--- src/rtl/spi_master_arbiter_if.sv ---
// Requester and spi_master signal bundle for spi_master_arbiter.
// The master modport is the arbiter's view; the slave modport is the environment's view.
interface spi_master_arbiter_if #(
  parameter int unsigned AW = 5,
  parameter int unsigned DW = 8
);
  logic [1:0]      req_valid;
  logic [1:0]      req_wr;
  logic [2*AW-1:0] req_addr;
  logic [2*DW-1:0] req_wdata;
  logic [1:0]      req_cs;
  logic [1:0]      req_ready;
  logic [1:0]      rsp_valid;
  logic [DW-1:0]   rsp_data;
  logic            rsp_err;
  logic [AW+DW:0]  m_data;
  logic            m_tx_valid;
  logic            m_cs_sel;
  logic            m_rx_ready;
  logic [DW-1:0]   m_data_out;

  modport master (
    input  req_valid, req_wr, req_addr, req_wdata, req_cs, m_rx_ready, m_data_out,
    output req_ready, rsp_valid, rsp_data, rsp_err, m_data, m_tx_valid, m_cs_sel
  );

  modport slave (
    output req_valid, req_wr, req_addr, req_wdata, req_cs, m_rx_ready, m_data_out,
    input  req_ready, rsp_valid, rsp_data, rsp_err, m_data, m_tx_valid, m_cs_sel
  );
endinterface

--- src/rtl/spi_master_arbiter.sv ---
// Round-robin arbiter sharing one spi_master between two requesters.
// It runs one transaction at a time and aborts a transaction if the master does not answer within TIMEOUT cycles.
module spi_master_arbiter #(
  parameter int unsigned AW      = 5,
  parameter int unsigned DW      = 8,
  parameter int unsigned TIMEOUT = 255
) (
  input  logic                 clk,
  input  logic                 rst,
  spi_master_arbiter_if.master bus
);
  typedef enum logic [1:0] {IDLE, ISSUE, WAIT, RESP} state_t;

  localparam logic [7:0] LP_LAST_CNT = 8'(TIMEOUT - 1);

  state_t         r_state;
  logic           r_last;
  logic           r_gnt;
  logic [7:0]     r_cnt;
  logic [1:0]     r_req_ready;
  logic [1:0]     r_rsp_valid;
  logic [DW-1:0]  r_rsp_data;
  logic           r_rsp_err;
  logic [AW+DW:0] r_m_data;
  logic           r_m_tx_valid;
  logic           r_m_cs_sel;

  logic           w_gnt;
  logic           w_cs;
  logic [AW+DW:0] w_frame;

  // With both requesters valid, grant the one that was not served last.
  assign w_gnt   = (bus.req_valid == 2'b11) ? ~r_last : bus.req_valid[1];
  assign w_cs    = w_gnt ? bus.req_cs[1] : bus.req_cs[0];
  assign w_frame = w_gnt ? {bus.req_wr[1], bus.req_addr[2*AW-1:AW], bus.req_wdata[2*DW-1:DW]}
                         : {bus.req_wr[0], bus.req_addr[AW-1:0],    bus.req_wdata[DW-1:0]};

  always_ff @(posedge clk) begin
    if (!rst) begin
      r_state      <= IDLE;
      r_last       <= 1'b1;
      r_gnt        <= 1'b0;
      r_cnt        <= '0;
      r_req_ready  <= '0;
      r_rsp_valid  <= '0;
      r_rsp_data   <= '0;
      r_rsp_err    <= 1'b0;
      r_m_data     <= '0;
      r_m_tx_valid <= 1'b0;
      r_m_cs_sel   <= 1'b1;
    end else begin
      r_req_ready  <= '0;
      r_rsp_valid  <= '0;
      r_m_tx_valid <= 1'b0;
      case (r_state)
        IDLE: begin
          if (bus.req_valid != 2'b00) begin
            r_gnt        <= w_gnt;
            r_m_data     <= w_frame;
            r_m_cs_sel   <= w_cs;
            r_req_ready  <= {w_gnt, ~w_gnt};
            r_m_tx_valid <= 1'b1;
            r_state      <= ISSUE;
          end
        end
        ISSUE: begin
          r_cnt   <= '0;
          r_state <= WAIT;
        end
        WAIT: begin
          r_cnt <= r_cnt + 8'd1;
          // A completion arriving on the final count still counts as success.
          if (bus.m_rx_ready) begin
            r_rsp_data  <= bus.m_data_out;
            r_rsp_err   <= 1'b0;
            r_rsp_valid <= {r_gnt, ~r_gnt};
            r_state     <= RESP;
          end else if (r_cnt == LP_LAST_CNT) begin
            r_rsp_data  <= '0;
            r_rsp_err   <= 1'b1;
            r_rsp_valid <= {r_gnt, ~r_gnt};
            r_state     <= RESP;
          end
        end
        RESP: begin
          r_last  <= r_gnt;
          r_state <= IDLE;
        end
        default: r_state <= IDLE;
      endcase
    end
  end

  assign bus.req_ready  = r_req_ready;
  assign bus.rsp_valid  = r_rsp_valid;
  assign bus.rsp_data   = r_rsp_data;
  assign bus.rsp_err    = r_rsp_err;
  assign bus.m_data     = r_m_data;
  assign bus.m_tx_valid = r_m_tx_valid;
  assign bus.m_cs_sel   = r_m_cs_sel;
endmodule

--- src/flat_wrapper.sv ---
// flat-port wrapper written by rule: the top's interface ports become plain ports
module spi_master_arbiter_flat 
#(
  parameter int unsigned AW      = 5,
  parameter int unsigned DW      = 8,
  parameter int unsigned TIMEOUT = 255
)
  (clk, rst, bus_req_valid, bus_req_wr, bus_req_addr, bus_req_wdata, bus_req_cs, bus_m_rx_ready, bus_m_data_out, bus_req_ready, bus_rsp_valid, bus_rsp_data, bus_rsp_err, bus_m_data, bus_m_tx_valid, bus_m_cs_sel);
  spi_master_arbiter_if #(.AW(AW), .DW(DW)) bus_i ();
  input  logic clk;
  input  logic rst;
  input wire logic [$bits(bus_i.req_valid)-1:0] bus_req_valid;
  input wire logic [$bits(bus_i.req_wr)-1:0] bus_req_wr;
  input wire logic [$bits(bus_i.req_addr)-1:0] bus_req_addr;
  input wire logic [$bits(bus_i.req_wdata)-1:0] bus_req_wdata;
  input wire logic [$bits(bus_i.req_cs)-1:0] bus_req_cs;
  input wire logic [$bits(bus_i.m_rx_ready)-1:0] bus_m_rx_ready;
  input wire logic [$bits(bus_i.m_data_out)-1:0] bus_m_data_out;
  output wire logic [$bits(bus_i.req_ready)-1:0] bus_req_ready;
  output wire logic [$bits(bus_i.rsp_valid)-1:0] bus_rsp_valid;
  output wire logic [$bits(bus_i.rsp_data)-1:0] bus_rsp_data;
  output wire logic [$bits(bus_i.rsp_err)-1:0] bus_rsp_err;
  output wire logic [$bits(bus_i.m_data)-1:0] bus_m_data;
  output wire logic [$bits(bus_i.m_tx_valid)-1:0] bus_m_tx_valid;
  output wire logic [$bits(bus_i.m_cs_sel)-1:0] bus_m_cs_sel;
  assign bus_i.req_valid = bus_req_valid;
  assign bus_i.req_wr = bus_req_wr;
  assign bus_i.req_addr = bus_req_addr;
  assign bus_i.req_wdata = bus_req_wdata;
  assign bus_i.req_cs = bus_req_cs;
  assign bus_i.m_rx_ready = bus_m_rx_ready;
  assign bus_i.m_data_out = bus_m_data_out;
  assign bus_req_ready = bus_i.req_ready;
  assign bus_rsp_valid = bus_i.rsp_valid;
  assign bus_rsp_data = bus_i.rsp_data;
  assign bus_rsp_err = bus_i.rsp_err;
  assign bus_m_data = bus_i.m_data;
  assign bus_m_tx_valid = bus_i.m_tx_valid;
  assign bus_m_cs_sel = bus_i.m_cs_sel;
  spi_master_arbiter #(.AW(AW), .DW(DW), .TIMEOUT(TIMEOUT)) u_core (.clk(clk), .rst(rst), .bus(bus_i));
endmodule
--- config.mk ---
export PLATFORM = asap7
export DESIGN_NAME = spi_master_arbiter_flat
export DESIGN_NICKNAME = d
export VERILOG_FILES = /design/src/rtl/spi_master_arbiter_if.sv /design/src/rtl/spi_master_arbiter.sv /design/src/flat_wrapper.sv
export SDC_FILE = /design/constraint.sdc
export NUM_CORES = 1
export LEC_CHECK = 0
export ABC_AREA = 0
export BUFFER_PORTS_ARGS = -buffer_cell BUFx2_ASAP7_75t_R
export CORE_MARGIN = 1
export CORE_UTILIZATION = 50
export CORNER = WC
export CTS_CLUSTER_DIAMETER = 10
export CTS_CLUSTER_SIZE = 8
export DETAILED_ROUTE_END_ITERATION = 8
export PLACE_DENSITY = 0.82
export REMOVE_ABC_BUFFERS = 1
export SLEW_MARGIN = 10
export SYNTH_ARGS = -nofsm -noshare
export SYNTH_HDL_FRONTEND = slang
export SYNTH_SLANG_ARGS = --single-unit
export TNS_END_PERCENT = 5
--- constraint.sdc ---
# times in ps, capacitances in fF
create_clock -name clk -period 1090 [get_ports clk]
set_input_delay 54.5 -clock clk [delete_from_list [all_inputs] [get_ports clk]]
set_output_delay 54.5 -clock clk [all_outputs]
set_load 1 [all_outputs]
Word level (Yosys, flattened, before mapping)
Cells that the tools add are included. Widths: inputs -> output; s select.

Register bits after elaboration: 41. Input port bits: 43. Output and inout bits: 29. Word-level logic and storage cells: 47.

$add $sub $neg: 1. Eq/ne operators: 7. Multiplexer cells: 15. Bitwise operators: 3. Reduce and logical (&&, ||, !) cells: 10.

Operators with widths (count): $mux 8 (2); $pmux 8 s2 (1); $mux 14 (1); $mux 2 (5); $reduce_and 2->1 (5); $add 8x1->8 const B (1); $eq 8x8->1 const B (1); $pmux 2 s4 (1); $eq 2x2->1 const B (3); $reduce_bool 2->1 (3); $mux 1 (5); $ne 3x2->1 const B (1); $not 1->1 (3); $reduce_and 3->1 (1); $eq 2x1->1 const B (1); $logic_not 2->1 (1); $ne 2x1->1 const B (1).

Logic depth before layout (Yosys ltp)
Gate-level depths: netlist of the first run.

Depth after elaboration: 4. Gate-level depth with buffers: 7. Gate-level depth less buffers: 4.

Worst setup path after synthesis of the first run
Ideal clock, no wire load.

Path kind: register to register. Start: register u_core.r_cnt[2]. End: register u_core.r_rsp_err (netlist: u_core.bus.rsp_err). Arrival: 329.4 ps. Required time: 1062.7 ps. Slack: 733.3 ps. Cell stages (with the launch flop): 6. Path buffers: 1. Period minus slack after synthesis: 356.7 ps. Cell sequence: DFFHQNx1 -> OR4x1 -> NOR2x1 -> AND5x2 -> OA211x2 -> BUFx3.

Longest elaborated chain between the ends: 3.

RTL lines: start: declaration (line spi_master_arbiter.sv:19) `logic [7:0] r_cnt;`; start signal: assignment (line spi_master_arbiter.sv:71) `r_cnt <= r_cnt + 8'd1;`; $eq 8x8->1 (line spi_master_arbiter.sv:78) `end else if (r_cnt == LP_LAST_CNT) begin`; $reduce_bool 2->1 (no line); $reduce_and 2->1 (no line); end signal: assignment (line spi_master_arbiter.sv:47) `r_rsp_err <= 1'b0;`; end signal: assignment (line spi_master_arbiter.sv:75) `r_rsp_err <= 1'b0;`; end signal: assignment (line spi_master_arbiter.sv:80) `r_rsp_err <= 1'b1;`; end: declaration (line spi_master_arbiter.sv:23) `logic r_rsp_err;`.

Every way passes these cells. A chain may end at the register's enable or synchronous reset.

Worst setup path in the final report of the first run
Start: register u_core.r_last. End: register u_core.r_m_cs_sel (netlist: u_core.bus.m_cs_sel).

Longest elaborated chain between the ends: 3.

RTL lines: start: declaration (line spi_master_arbiter.sv:17) `logic r_last;`; start signal: assignment (line spi_master_arbiter.sv:86) `r_last <= r_gnt;`; $not 1->1 (line spi_master_arbiter.sv:33) `assign w_gnt = (bus.req_valid == 2'b11) ? ~r_last : bus.req_valid[1];`; $mux 1 (line spi_master_arbiter.sv:33); $mux 1 (line spi_master_arbiter.sv:34) `assign w_cs = w_gnt ? bus.req_cs[1] : bus.req_cs[0];`; end signal: assignment (line spi_master_arbiter.sv:60) `r_m_cs_sel <= w_cs;`; end: declaration (line spi_master_arbiter.sv:26) `logic r_m_cs_sel;`.

Every way passes these cells.

==> results of run 1 <==
flip-flops by register name (all words and copies together) (netlist names):
register / flops
u_core.bus.m_cs_sel: 1
u_core.bus.m_data: 14
u_core.bus.m_tx_valid: 1
u_core.bus.req_ready: 2
u_core.bus.rsp_data: 8
u_core.bus.rsp_err: 1
u_core.bus.rsp_valid: 2
u_core.r_cnt: 8
u_core.r_gnt: 1
u_core.r_last: 1
u_core.r_state: 2
power breakdown:
part,internal (mW),switching (mW)
clock network,0.00670,0.0102
registers,0.0393,0.00197
logic,0.0109,0.00878
final cells by class:
cell class | count | area (µm²) | area share [%]
Timing Repair Buffer | 77 | 5.61 | 15.6
Clock buffer | 6 | 0.569 | 1.58
Tap cell | 56 | 1.63 | 4.53
Sequential cell | 41 | 12.0 | 33.2
Multi-Input combinational cell | 136 | 14.4 | 39.9
Inverter | 42 | 1.90 | 5.26
per-layer routing:
metal | share of wire, % | global-route usage (%) | wire length [µm]
M6 | 0 | 0 | 0
M4 | 6.4 | 2.21 | 38
M5 | 9.4 | 5.16 | 56
M7 | 0 | 0 | 0
M2 | 37 | 15.3 | 223
M3 | 47 | 14.8 | 278
cell families after synthesis:
group | count (synthesis) | share of synthesized area (%)
compound gates | 93 | 32.6
xor+xnor | 1 | 0.520
buf+inv | 73 | 14.6
flops | 41 | 38.8
simple gates | 42 | 13.5
Yosys cell counts:
library cell and instances:
OR5x1 1, AOI211x1 2, AND4x1 2, INVx3 1, INVx1 39, OR4x1 4, AND2x2 4, OR4x2 1
OA21x2 38, OA31x2 1, OR3x1 2, AND3x1 17, XOR2x2 1, AND4x2 1, BUFx6f 2, BUFx3 14
DFFHQNx1 41, NOR2x1 4, NAND2x1 3, AO21x1 16, AND5x2 1, OAI21x1 4, AO32x1 8, OA211x2 24
BUFx2 15, INVx2 2, AND2x4 2
how the worst min path moves through the flow:
| stage | startpoint | endpoint | slack, ps | cells past startpoint |
|---|---|---|---|---|
| 6_report | bus_m_data_out[0] | u_core.bus.rsp_data[0] | 5 | 2 |
| 5_1_grt | bus_m_data_out[2] | u_core.bus.rsp_data[2] | -1 | 2 |
| 4_1_cts | bus_m_data_out[0] | u_core.bus.rsp_data[0] | 2 | 2 |
| 3_5_place_dp | bus_m_data_out[5] | u_core.bus.rsp_data[5] | 97 | 2 |
| 3_3_place_gp | bus_m_data_out[4] | u_core.bus.rsp_data[4] | 96 | 2 |
| 2_1_floorplan | rst | u_core.bus.m_cs_sel | 45 | 1 |
stage by stage:
stage	hold WS (ps)	utilization [%]	cells
2_1_floorplan	45.4	-	219
3_5_place_dp	96.7	59.7	347
5_1_grt	-1.50	61.3	358
3_3_place_gp	96.1	59.7	347
6_report	4.53	61.3	358
4_1_cts	2.27	60.7	353
repair_timing:
item / in CTS / in global routing
setup endpoints to repair: 0 / 0
endpoints found under the hold margin: 0 / 5
hold buffers: 0 / 5
cells in the final DEF, fill, tap and decap left out, drive strengths merged:
| master | instances |
|---|---|
| BUF | 83 |
| INV | 42 |
| DFFHQN | 41 |
| OA21 | 38 |
| OA211 | 24 |
| AND3 | 17 |
| AO21 | 16 |
| AO32 | 8 |
| AND2 | 6 |
| OR4 | 5 |
| NOR2 | 4 |
| OAI21 | 4 |
| NAND2 | 3 |
| AND4 | 3 |
| AOI211 | 2 |
| OR3 | 2 |
| AND5 | 1 |
| OR5 | 1 |
| XOR2 | 1 |
| OA31 | 1 |
==> impl_metrics.env, run 1 <==
export IMPL_grt_start_max_net_pins=33
export IMPL_synth_largest_type_area_fraction_pct=38.8
export IMPL_critPathSlowestCell="DFFHQNx1"
export IMPL_vdd_ir_drop_max_mv=0.521
export IMPL_rsz0062_at_grt="no"
export IMPL_vias_per_cell=6.56
export IMPL_syn_area_um2=30.8
export IMPL_drive_above_1_share_pct=52.6
export IMPL_reg2reg_to="u_core.bus.m_cs_sel"
export IMPL_cp_slowest_stage_delay_ps=152
export IMPL_leakagePower_nw=449
export IMPL_routabilityCongestion=0.513
export IMPL_n_antenna_cell=0
export IMPL_via_count=2350
export IMPL_area_growth_pct=16.9
export IMPL_wl_per_cell_um=1.66
export IMPL_rr_startpoint="u_core.r_last"
export IMPL_dieArea_um2=97.1
export IMPL_grt_pass1_wl_um=978
export IMPL_critPathRequiredTime_ps=1146
export IMPL_place_area_um2=35.1
export IMPL_cpMostUsedCell="OAI21x1"
export IMPL_ys_warnings_count=1
export IMPL_worst_pin_slew_ps=210
export IMPL_setup_viol=0
export IMPL_syn_inst=250
export IMPL_grt_ovfl_total=0
export IMPL_maxCapViolCount=0
export IMPL_clk_pin_slew_ps=53
export IMPL_max_freq_mhz=2430
export IMPL_io_pins=72
export IMPL_start_kind="flop"
export IMPL_core_um2=58.8
export IMPL_ys_types=27
export IMPL_worstSetupEndpointType="flop"
export IMPL_cts_buffers=5
export IMPL_max_clock_path_buffers=2
export IMPL_critical_path_class="flop to flop"
export IMPL_synth_area_leaders="DFFHQNx1 39%, OA21x2 13%, OA211x2 9.1%"
export IMPL_critical_path_buf_inv_count=0
export IMPL_reg2regPathDepth=3
export IMPL_h_tree_depth=2
export IMPL_ys_seq_area_share_pct=38.8
export IMPL_final_hold_viol_count=0
export IMPL_dpl_hpwl_um=432
export IMPL_insertion_delay_ps=78
export IMPL_cts_tree="built"
export IMPL_post_cts_resized=0
export IMPL_worstPathMaxFanout=18
export IMPL_period_share_pct=37.8
export IMPL_worst_slack_ps=678
export IMPL_cts_sinks=41
export IMPL_start_util_pct=52.5
export IMPL_worstHoldPathType="input pin to flop"
export IMPL_drt_wl_total_um=596
export IMPL_drt_first_pass_iters=2
export IMPL_ys_ff_latch=41
export IMPL_path_cells="OAI21x1 -> AOI211x1 -> OAI21x1"
export IMPL_yosys_area_top_type="DFFHQNx1"
export IMPL_postLayoutCellArea_um2=36.0
export IMPL_slew_viol_final=0
export IMPL_rows=28
export IMPL_pre_cts_slack_ps=694
export IMPL_worstPathArrival_ps=468
export IMPL_startpoint="u_core.r_last"
export IMPL_fillerInstances=346
export IMPL_finalCriticalPeriod_ps=412
export IMPL_setup_tns_ps=0
export IMPL_port_buffers=71
export IMPL_dieWidth_um=9.85
export IMPL_drt_first_iter_violations=39
export IMPL_ant_nets=0
export IMPL_cp_endpoint="u_core.bus.m_cs_sel"
export IMPL_fin_skew_ps=6.72
export IMPL_power_uw=78.3
export IMPL_avgSynthCellArea_um2=0.123
export IMPL_status="finished, final reports clean"
export IMPL_p_per_area_nw_per_um2=2170
export IMPL_drc_errors=0
export IMPL_crit_family="compound AO/OA/AOI/OAI gates"
export IMPL_rrSetupSlack_ps=678
export IMPL_cts_root_buf="BUFx2"
export IMPL_cts_setup_buffers=0
export IMPL_die_h_um=9.85
export IMPL_cp_depth=3
export IMPL_maxSlewHeadroom_pct=34.4
export IMPL_grt_total_usage_pct=7.61
export IMPL_grt_pass1_vias=2349
export IMPL_fin_nets=346
Power figures use the tool's default switching activity.
==> run 2: changes to the inputs <==
- clock period: 1090 -> 390 ps (I/O delays scaled with it)
==> impl_metrics.env, run 2 (synthesis results as in run 1) <==
export IMPL_path_cells="BUFx2 -> AND4x2 -> AND4x1 -> OA21x2"
export IMPL_max_freq_mhz=2880
export IMPL_status="finished, final reports clean"
export IMPL_io_pins=72
export IMPL_rsz0062_at_grt="no"
export IMPL_die_h_um=9.85
export IMPL_route_m3_wl_um=286
export IMPL_post_cts_resized=0
export IMPL_setup_tns_ps=0
export IMPL_switching_share_pct=27.0
export IMPL_grt_total_usage_pct=7.66
export IMPL_top_layer="M5"
export IMPL_drc_errors=0
export IMPL_largest_register_ffs=14
export IMPL_clockPowerShare_pct=21.9
export IMPL_drt_first_pass_iters=4
export IMPL_core_um2=58.8
export IMPL_grt_pass1_vias=2421
export IMPL_cts_root_buf="BUFx2"
export IMPL_grt_start_max_net_pins=46
export IMPL_switchingPower_uw=60.6
export IMPL_seq_area_um2=12.0
export IMPL_critPathSlowestCell="DFFHQNx1"
export IMPL_final_cell_mix="117 x BUFx2, 41 x DFFHQNx1, 39 x INVx1"
export IMPL_vias_per_cell=6.30
export IMPL_dpl_hpwl_um=432
export IMPL_area_growth_pct=25.4
export IMPL_p_per_area_nw_per_um2=5810
export IMPL_drive_above_1_share_pct=57.7
export IMPL_fin_skew_ps=8.28
export IMPL_multiInputGateArea_um2=14.4
export IMPL_wl_per_cell_um=1.51
export IMPL_fillerInstances=317
export IMPL_drt_first_iter_violations=45
export IMPL_period_share_pct=89.2
export IMPL_worstPathArrival_ps=406
export IMPL_max_clock_path_buffers=2
export IMPL_rows=28
export IMPL_h_tree_depth=2
export IMPL_cts_sinks=41
export IMPL_leakagePower_nw=486
export IMPL_insertion_delay_ps=78
export IMPL_dp_cells=355
export IMPL_slew_viol_final=0
export IMPL_n_antenna_cell=0
export IMPL_start_kind="flop"
export IMPL_wl_m4_um=43
export IMPL_p_int_uw=163
export IMPL_cp_slowest_stage_delay_ps=112
export IMPL_maxCapViolCount=0
export IMPL_final_hold_viol_count=0
export IMPL_wl_m2_um=211
export IMPL_via_count=2481
export IMPL_critPathRequiredTime_ps=448
export IMPL_critical_path_class="flop to flop"
export IMPL_vdd_ir_drop_max_mv=1.65
export IMPL_cts_buffers=5
export IMPL_setup_viol=0
export IMPL_routabilityCongestion=0.521
export IMPL_grt_pass1_wl_um=983
export IMPL_maxSlewHeadroom_pct=28.4
export IMPL_port_buffers=71
export IMPL_final_common_cell="BUFx2"
export IMPL_worstHoldPathType="input pin to flop"
export IMPL_pwr_share_comb_pct=27.6
export IMPL_grt_ovfl_total=0
export IMPL_fin_nets=381
export IMPL_dieArea_um2=97.1
export IMPL_drt_wl_total_um=595
export IMPL_start_util_pct=52.5
export IMPL_cts_tree="built"
export IMPL_worstSetupEndpointType="flop"
export IMPL_finalCriticalPeriod_ps=348
export IMPL_dieWidth_um=9.85
export IMPL_seq_power_share_pct=50.5
export IMPL_ant_nets=0
export IMPL_worst_pin_slew_ps=229
export IMPL_worstPathMaxFanout=7
export IMPL_layout_cells_non_filler=394
export IMPL_clk_pin_slew_ps=56
[run 2: changes by cell type in the layout (fill, tap and decap cells not counted), sizes merged]
cell | previous run | this run
INV | 42 | 43
BUF | 83 | 118
[run 2: timing repair]
action,in CTS,in global routing
setup buffers,0,0
hold endpoints to repair,23,0
hold buffers,32,0
[run 2: power by group through the flow]
stage / sequential, mW / clock, mW / combinational, mW
2_1_floorplan: 0.119 / 0 / 0.0362
3_3_place_gp: 0.118 / 0 / 0.0574
3_5_place_dp: 0.118 / 0 / 0.0579
4_1_cts: 0.113 / 0.0503 / 0.0622
5_1_grt: 0.114 / 0.0522 / 0.0652
6_report: 0.113 / 0.0492 / 0.0620
[run 2: critical path, delay by kind of cell, from the launching register on]
family                 cells  cell delay, ps
AOI/OAI and AO/OA          1              32
DFF                        1             112
buffers and inverters      1              56
and+or+nand+nor            2             127
[run 2: per-layer routing]
| metal | global-route usage, % | vias to the layer above |
|---|---|---|
| M7 | 0 | - |
| M4 | 1.91 | 59 |
| M1 | - | 1028 |
| M2 | 15.3 | 1240 |
| M5 | 4.77 | 0 |
| M6 | 0 | 0 |
| M3 | 15.4 | 154 |
[run 2: layout make-up]
| class | instances | share of cell area, % |
|---|---|---|
| multi-input combinational | 136 | 37.2 |
| sequential | 41 | 30.9 |
| timing repair buffer | 112 | 21.1 |
| inverter | 42 | 4.90 |
| tap | 56 | 4.22 |
| clock buffer | 6 | 1.47 |
| clock inverter | 1 | 0.189 |
[run 2: metrics by stage]
step	power (mW)	hold slack (ps)	utilization, %	setup slack (ps)	area (µm²)
after floorplan	0.155	10.4	-	40.7	28.2
after global placement	0.175	61.2	60.7	55.5	35.7
after detailed placement	0.175	61.5	60.7	54.6	35.7
after CTS	0.226	18.1	65.8	42.9	38.7
after global routing	0.231	16.7	65.8	32.1	38.7
final	0.225	20.1	65.8	42.2	38.7
[run 2: worst paths after layout]
kind                       start                      to  slack [ps]  depth (start not counted)
max reg2reg    u_core.r_state[0]         u_core.r_cnt[5]          42                          4
max            u_core.r_state[0]         u_core.r_cnt[5]          42                          4
min reg2reg  u_core.bus.m_cs_sel     u_core.bus.m_cs_sel         100                          2
min            bus_m_data_out[0]  u_core.bus.rsp_data[0]          20                          4
==> run 3: changes to the inputs <==
- CORE_UTILIZATION: 50 -> 45
- PLACE_DENSITY: 0.82 -> 0.76
- RECOVER_POWER: not set -> 50
==> impl_metrics.env, run 3 (synthesis results as in run 1) <==
export IMPL_cts_tree="built"
export IMPL_power_uw=240
export IMPL_grt_ovfl_total=0
export IMPL_leakagePower_nw=492
export IMPL_grt_total_usage_pct=7.49
export IMPL_ant_nets=0
export IMPL_maxSlewHeadroom_pct=19.5
export IMPL_worstHoldPathType="input pin to flop"
export IMPL_fin_nets=380
export IMPL_grt_start_max_net_pins=50
export IMPL_setup_tns_ps=0
export IMPL_routabilityCongestion=0.517
export IMPL_layout_cells_non_filler=397
export IMPL_core_um2=66.5
export IMPL_fin_skew_ps=9.06
export IMPL_io_pins=72
export IMPL_holdPathStages=4
export IMPL_drive_above_1_share_pct=57.6
export IMPL_worst_pin_slew_ps=258
export IMPL_max_freq_mhz=2870
export IMPL_dp_cells=358
export IMPL_via_count=2565
export IMPL_maxCapViolCount=0
export IMPL_cts_root_buf="BUFx2"
export IMPL_cts_sinks=41
export IMPL_final_common_cell="BUFx2"
export IMPL_dieArea_um2=106
export IMPL_period_share_pct=89.2
export IMPL_critPathSlowestCell="DFFHQNx1"
export IMPL_status="finished, final reports clean"
export IMPL_grt_pass1_vias=2463
export IMPL_port_buffers=71
export IMPL_path_cells="OR4x1 -> NOR2x1 -> AND5x2 -> OA31x2"
export IMPL_dpl_hpwl_um=442
export IMPL_max_clock_path_buffers=2
export IMPL_post_cts_resized=0
export IMPL_worstPathArrival_ps=407
export IMPL_final_cell_mix="116 x BUFx2, 41 x DFFHQNx1, 39 x INVx1"
export IMPL_drc_errors=0
export IMPL_multiInputGateArea_um2=14.4
export IMPL_drt_first_pass_iters=2
export IMPL_largest_register_ffs=14
export IMPL_utilization_pct=58.6
export IMPL_critical_path_class="flop to flop"
export IMPL_drt_first_iter_violations=67
export IMPL_grt_pass1_wl_um=1050
export IMPL_dieWidth_um=10.3
export IMPL_wl_per_cell_um=1.61
export IMPL_vias_per_cell=6.46
export IMPL_worstSetupEndpointType="flop"
export IMPL_n_antenna_cell=0
export IMPL_start_kind="flop"
export IMPL_fillerInstances=360
export IMPL_seq_area_um2=12.0
export IMPL_start_util_pct=46.4
export IMPL_reg2regPathDepth=4
export IMPL_final_hold_viol_count=0
export IMPL_worstPathMaxFanout=4
export IMPL_vdd_ir_drop_max_mv=2.13
export IMPL_cts_buffers=5
export IMPL_setup_viol=0
export IMPL_cp_slowest_stage_delay_ps=106
export IMPL_area_growth_pct=26.4
export IMPL_rsz0062_at_grt="no"
export IMPL_die_h_um=10.3
export IMPL_drt_wl_total_um=640
export IMPL_slew_viol_final=0
export IMPL_rows=30
export IMPL_p_per_area_nw_per_um2=6160
export IMPL_critPathRequiredTime_ps=449
export IMPL_insertion_delay_ps=81
export IMPL_finalCriticalPeriod_ps=348
export IMPL_h_tree_depth=2
export IMPL_clk_pin_slew_ps=58
-- run 3: cell count changes in the layout (fill, tap and decap cells not counted), sizes merged --
cell / previous run / this run
INV: 43 / 42
-- run 3: final timing paths --
check | startpoint | endpoint | slack, ps
hold reg to reg | u_core.bus.m_cs_sel | u_core.bus.m_cs_sel | 100
setup reg to reg | u_core.r_cnt[5] | u_core.r_state[0] | 42
hold / removal | bus_m_data_out[0] | u_core.bus.rsp_data[0] | 17
setup / recovery | u_core.r_cnt[5] | u_core.r_state[0] | 42
-- run 3: layout make-up --
type	instances	share of cell area (%)
Inverter	42	4.86
Clock buffer	7	2.36
Tap cell	60	4.49
Timing Repair Buffer	111	20.8
Multi-Input combinational cell	136	36.9
Sequential cell	41	30.7
-- run 3: timing repair --
item | 4_1_cts | 5_1_grt
setup buffers | 0 | 0
hold buffers | 32 | 0
endpoints found under the hold margin | 23 | 0
-- run 3: metal layers --
metal  up-vias  share of wire [%]  routed length [µm]  global-route usage [%]
M1        1026                  -                   -                       -
M2        1308                 36                 228                    14.8
M3         164                 48                 308                    14.8
M4          67                7.3                  47                    2.21
M5           0                8.9                  57                    4.83
M6           0                  0                   0                       0
M7           -                  0                   0                       0
-- run 3: worst max-delay path, delay by kind of cell (launching register included) --
family             cells  cell delay [ps]
DFF                    1              106
AOI/OAI and AO/OA      1               44
and+or+nand+nor        3              176
-- run 3: through the flow --
| stage | hold slack, ps | instance area, µm² | worst slack [ps] |
|---|---|---|---|
| global route | 11.7 | 39.0 | 29.5 |
| global placement | 61.1 | 35.7 | 52.5 |
| CTS | 15.3 | 39.0 | 43.2 |
| finish | 17.2 | 39.0 | 42.2 |
| floorplan | 10.4 | 28.2 | 40.7 |
| detailed placement | 61.7 | 35.7 | 50.6 |
-- run 3: where the power goes --
part           switching, mW  leakage, nW  internal, mW  total (mW)
Sequential           0.00355          111         0.110       0.113
Clock                 0.0307         16.5        0.0340      0.0647
Combinational         0.0278          364        0.0341      0.0623
Total                 0.0620          492         0.178       0.240
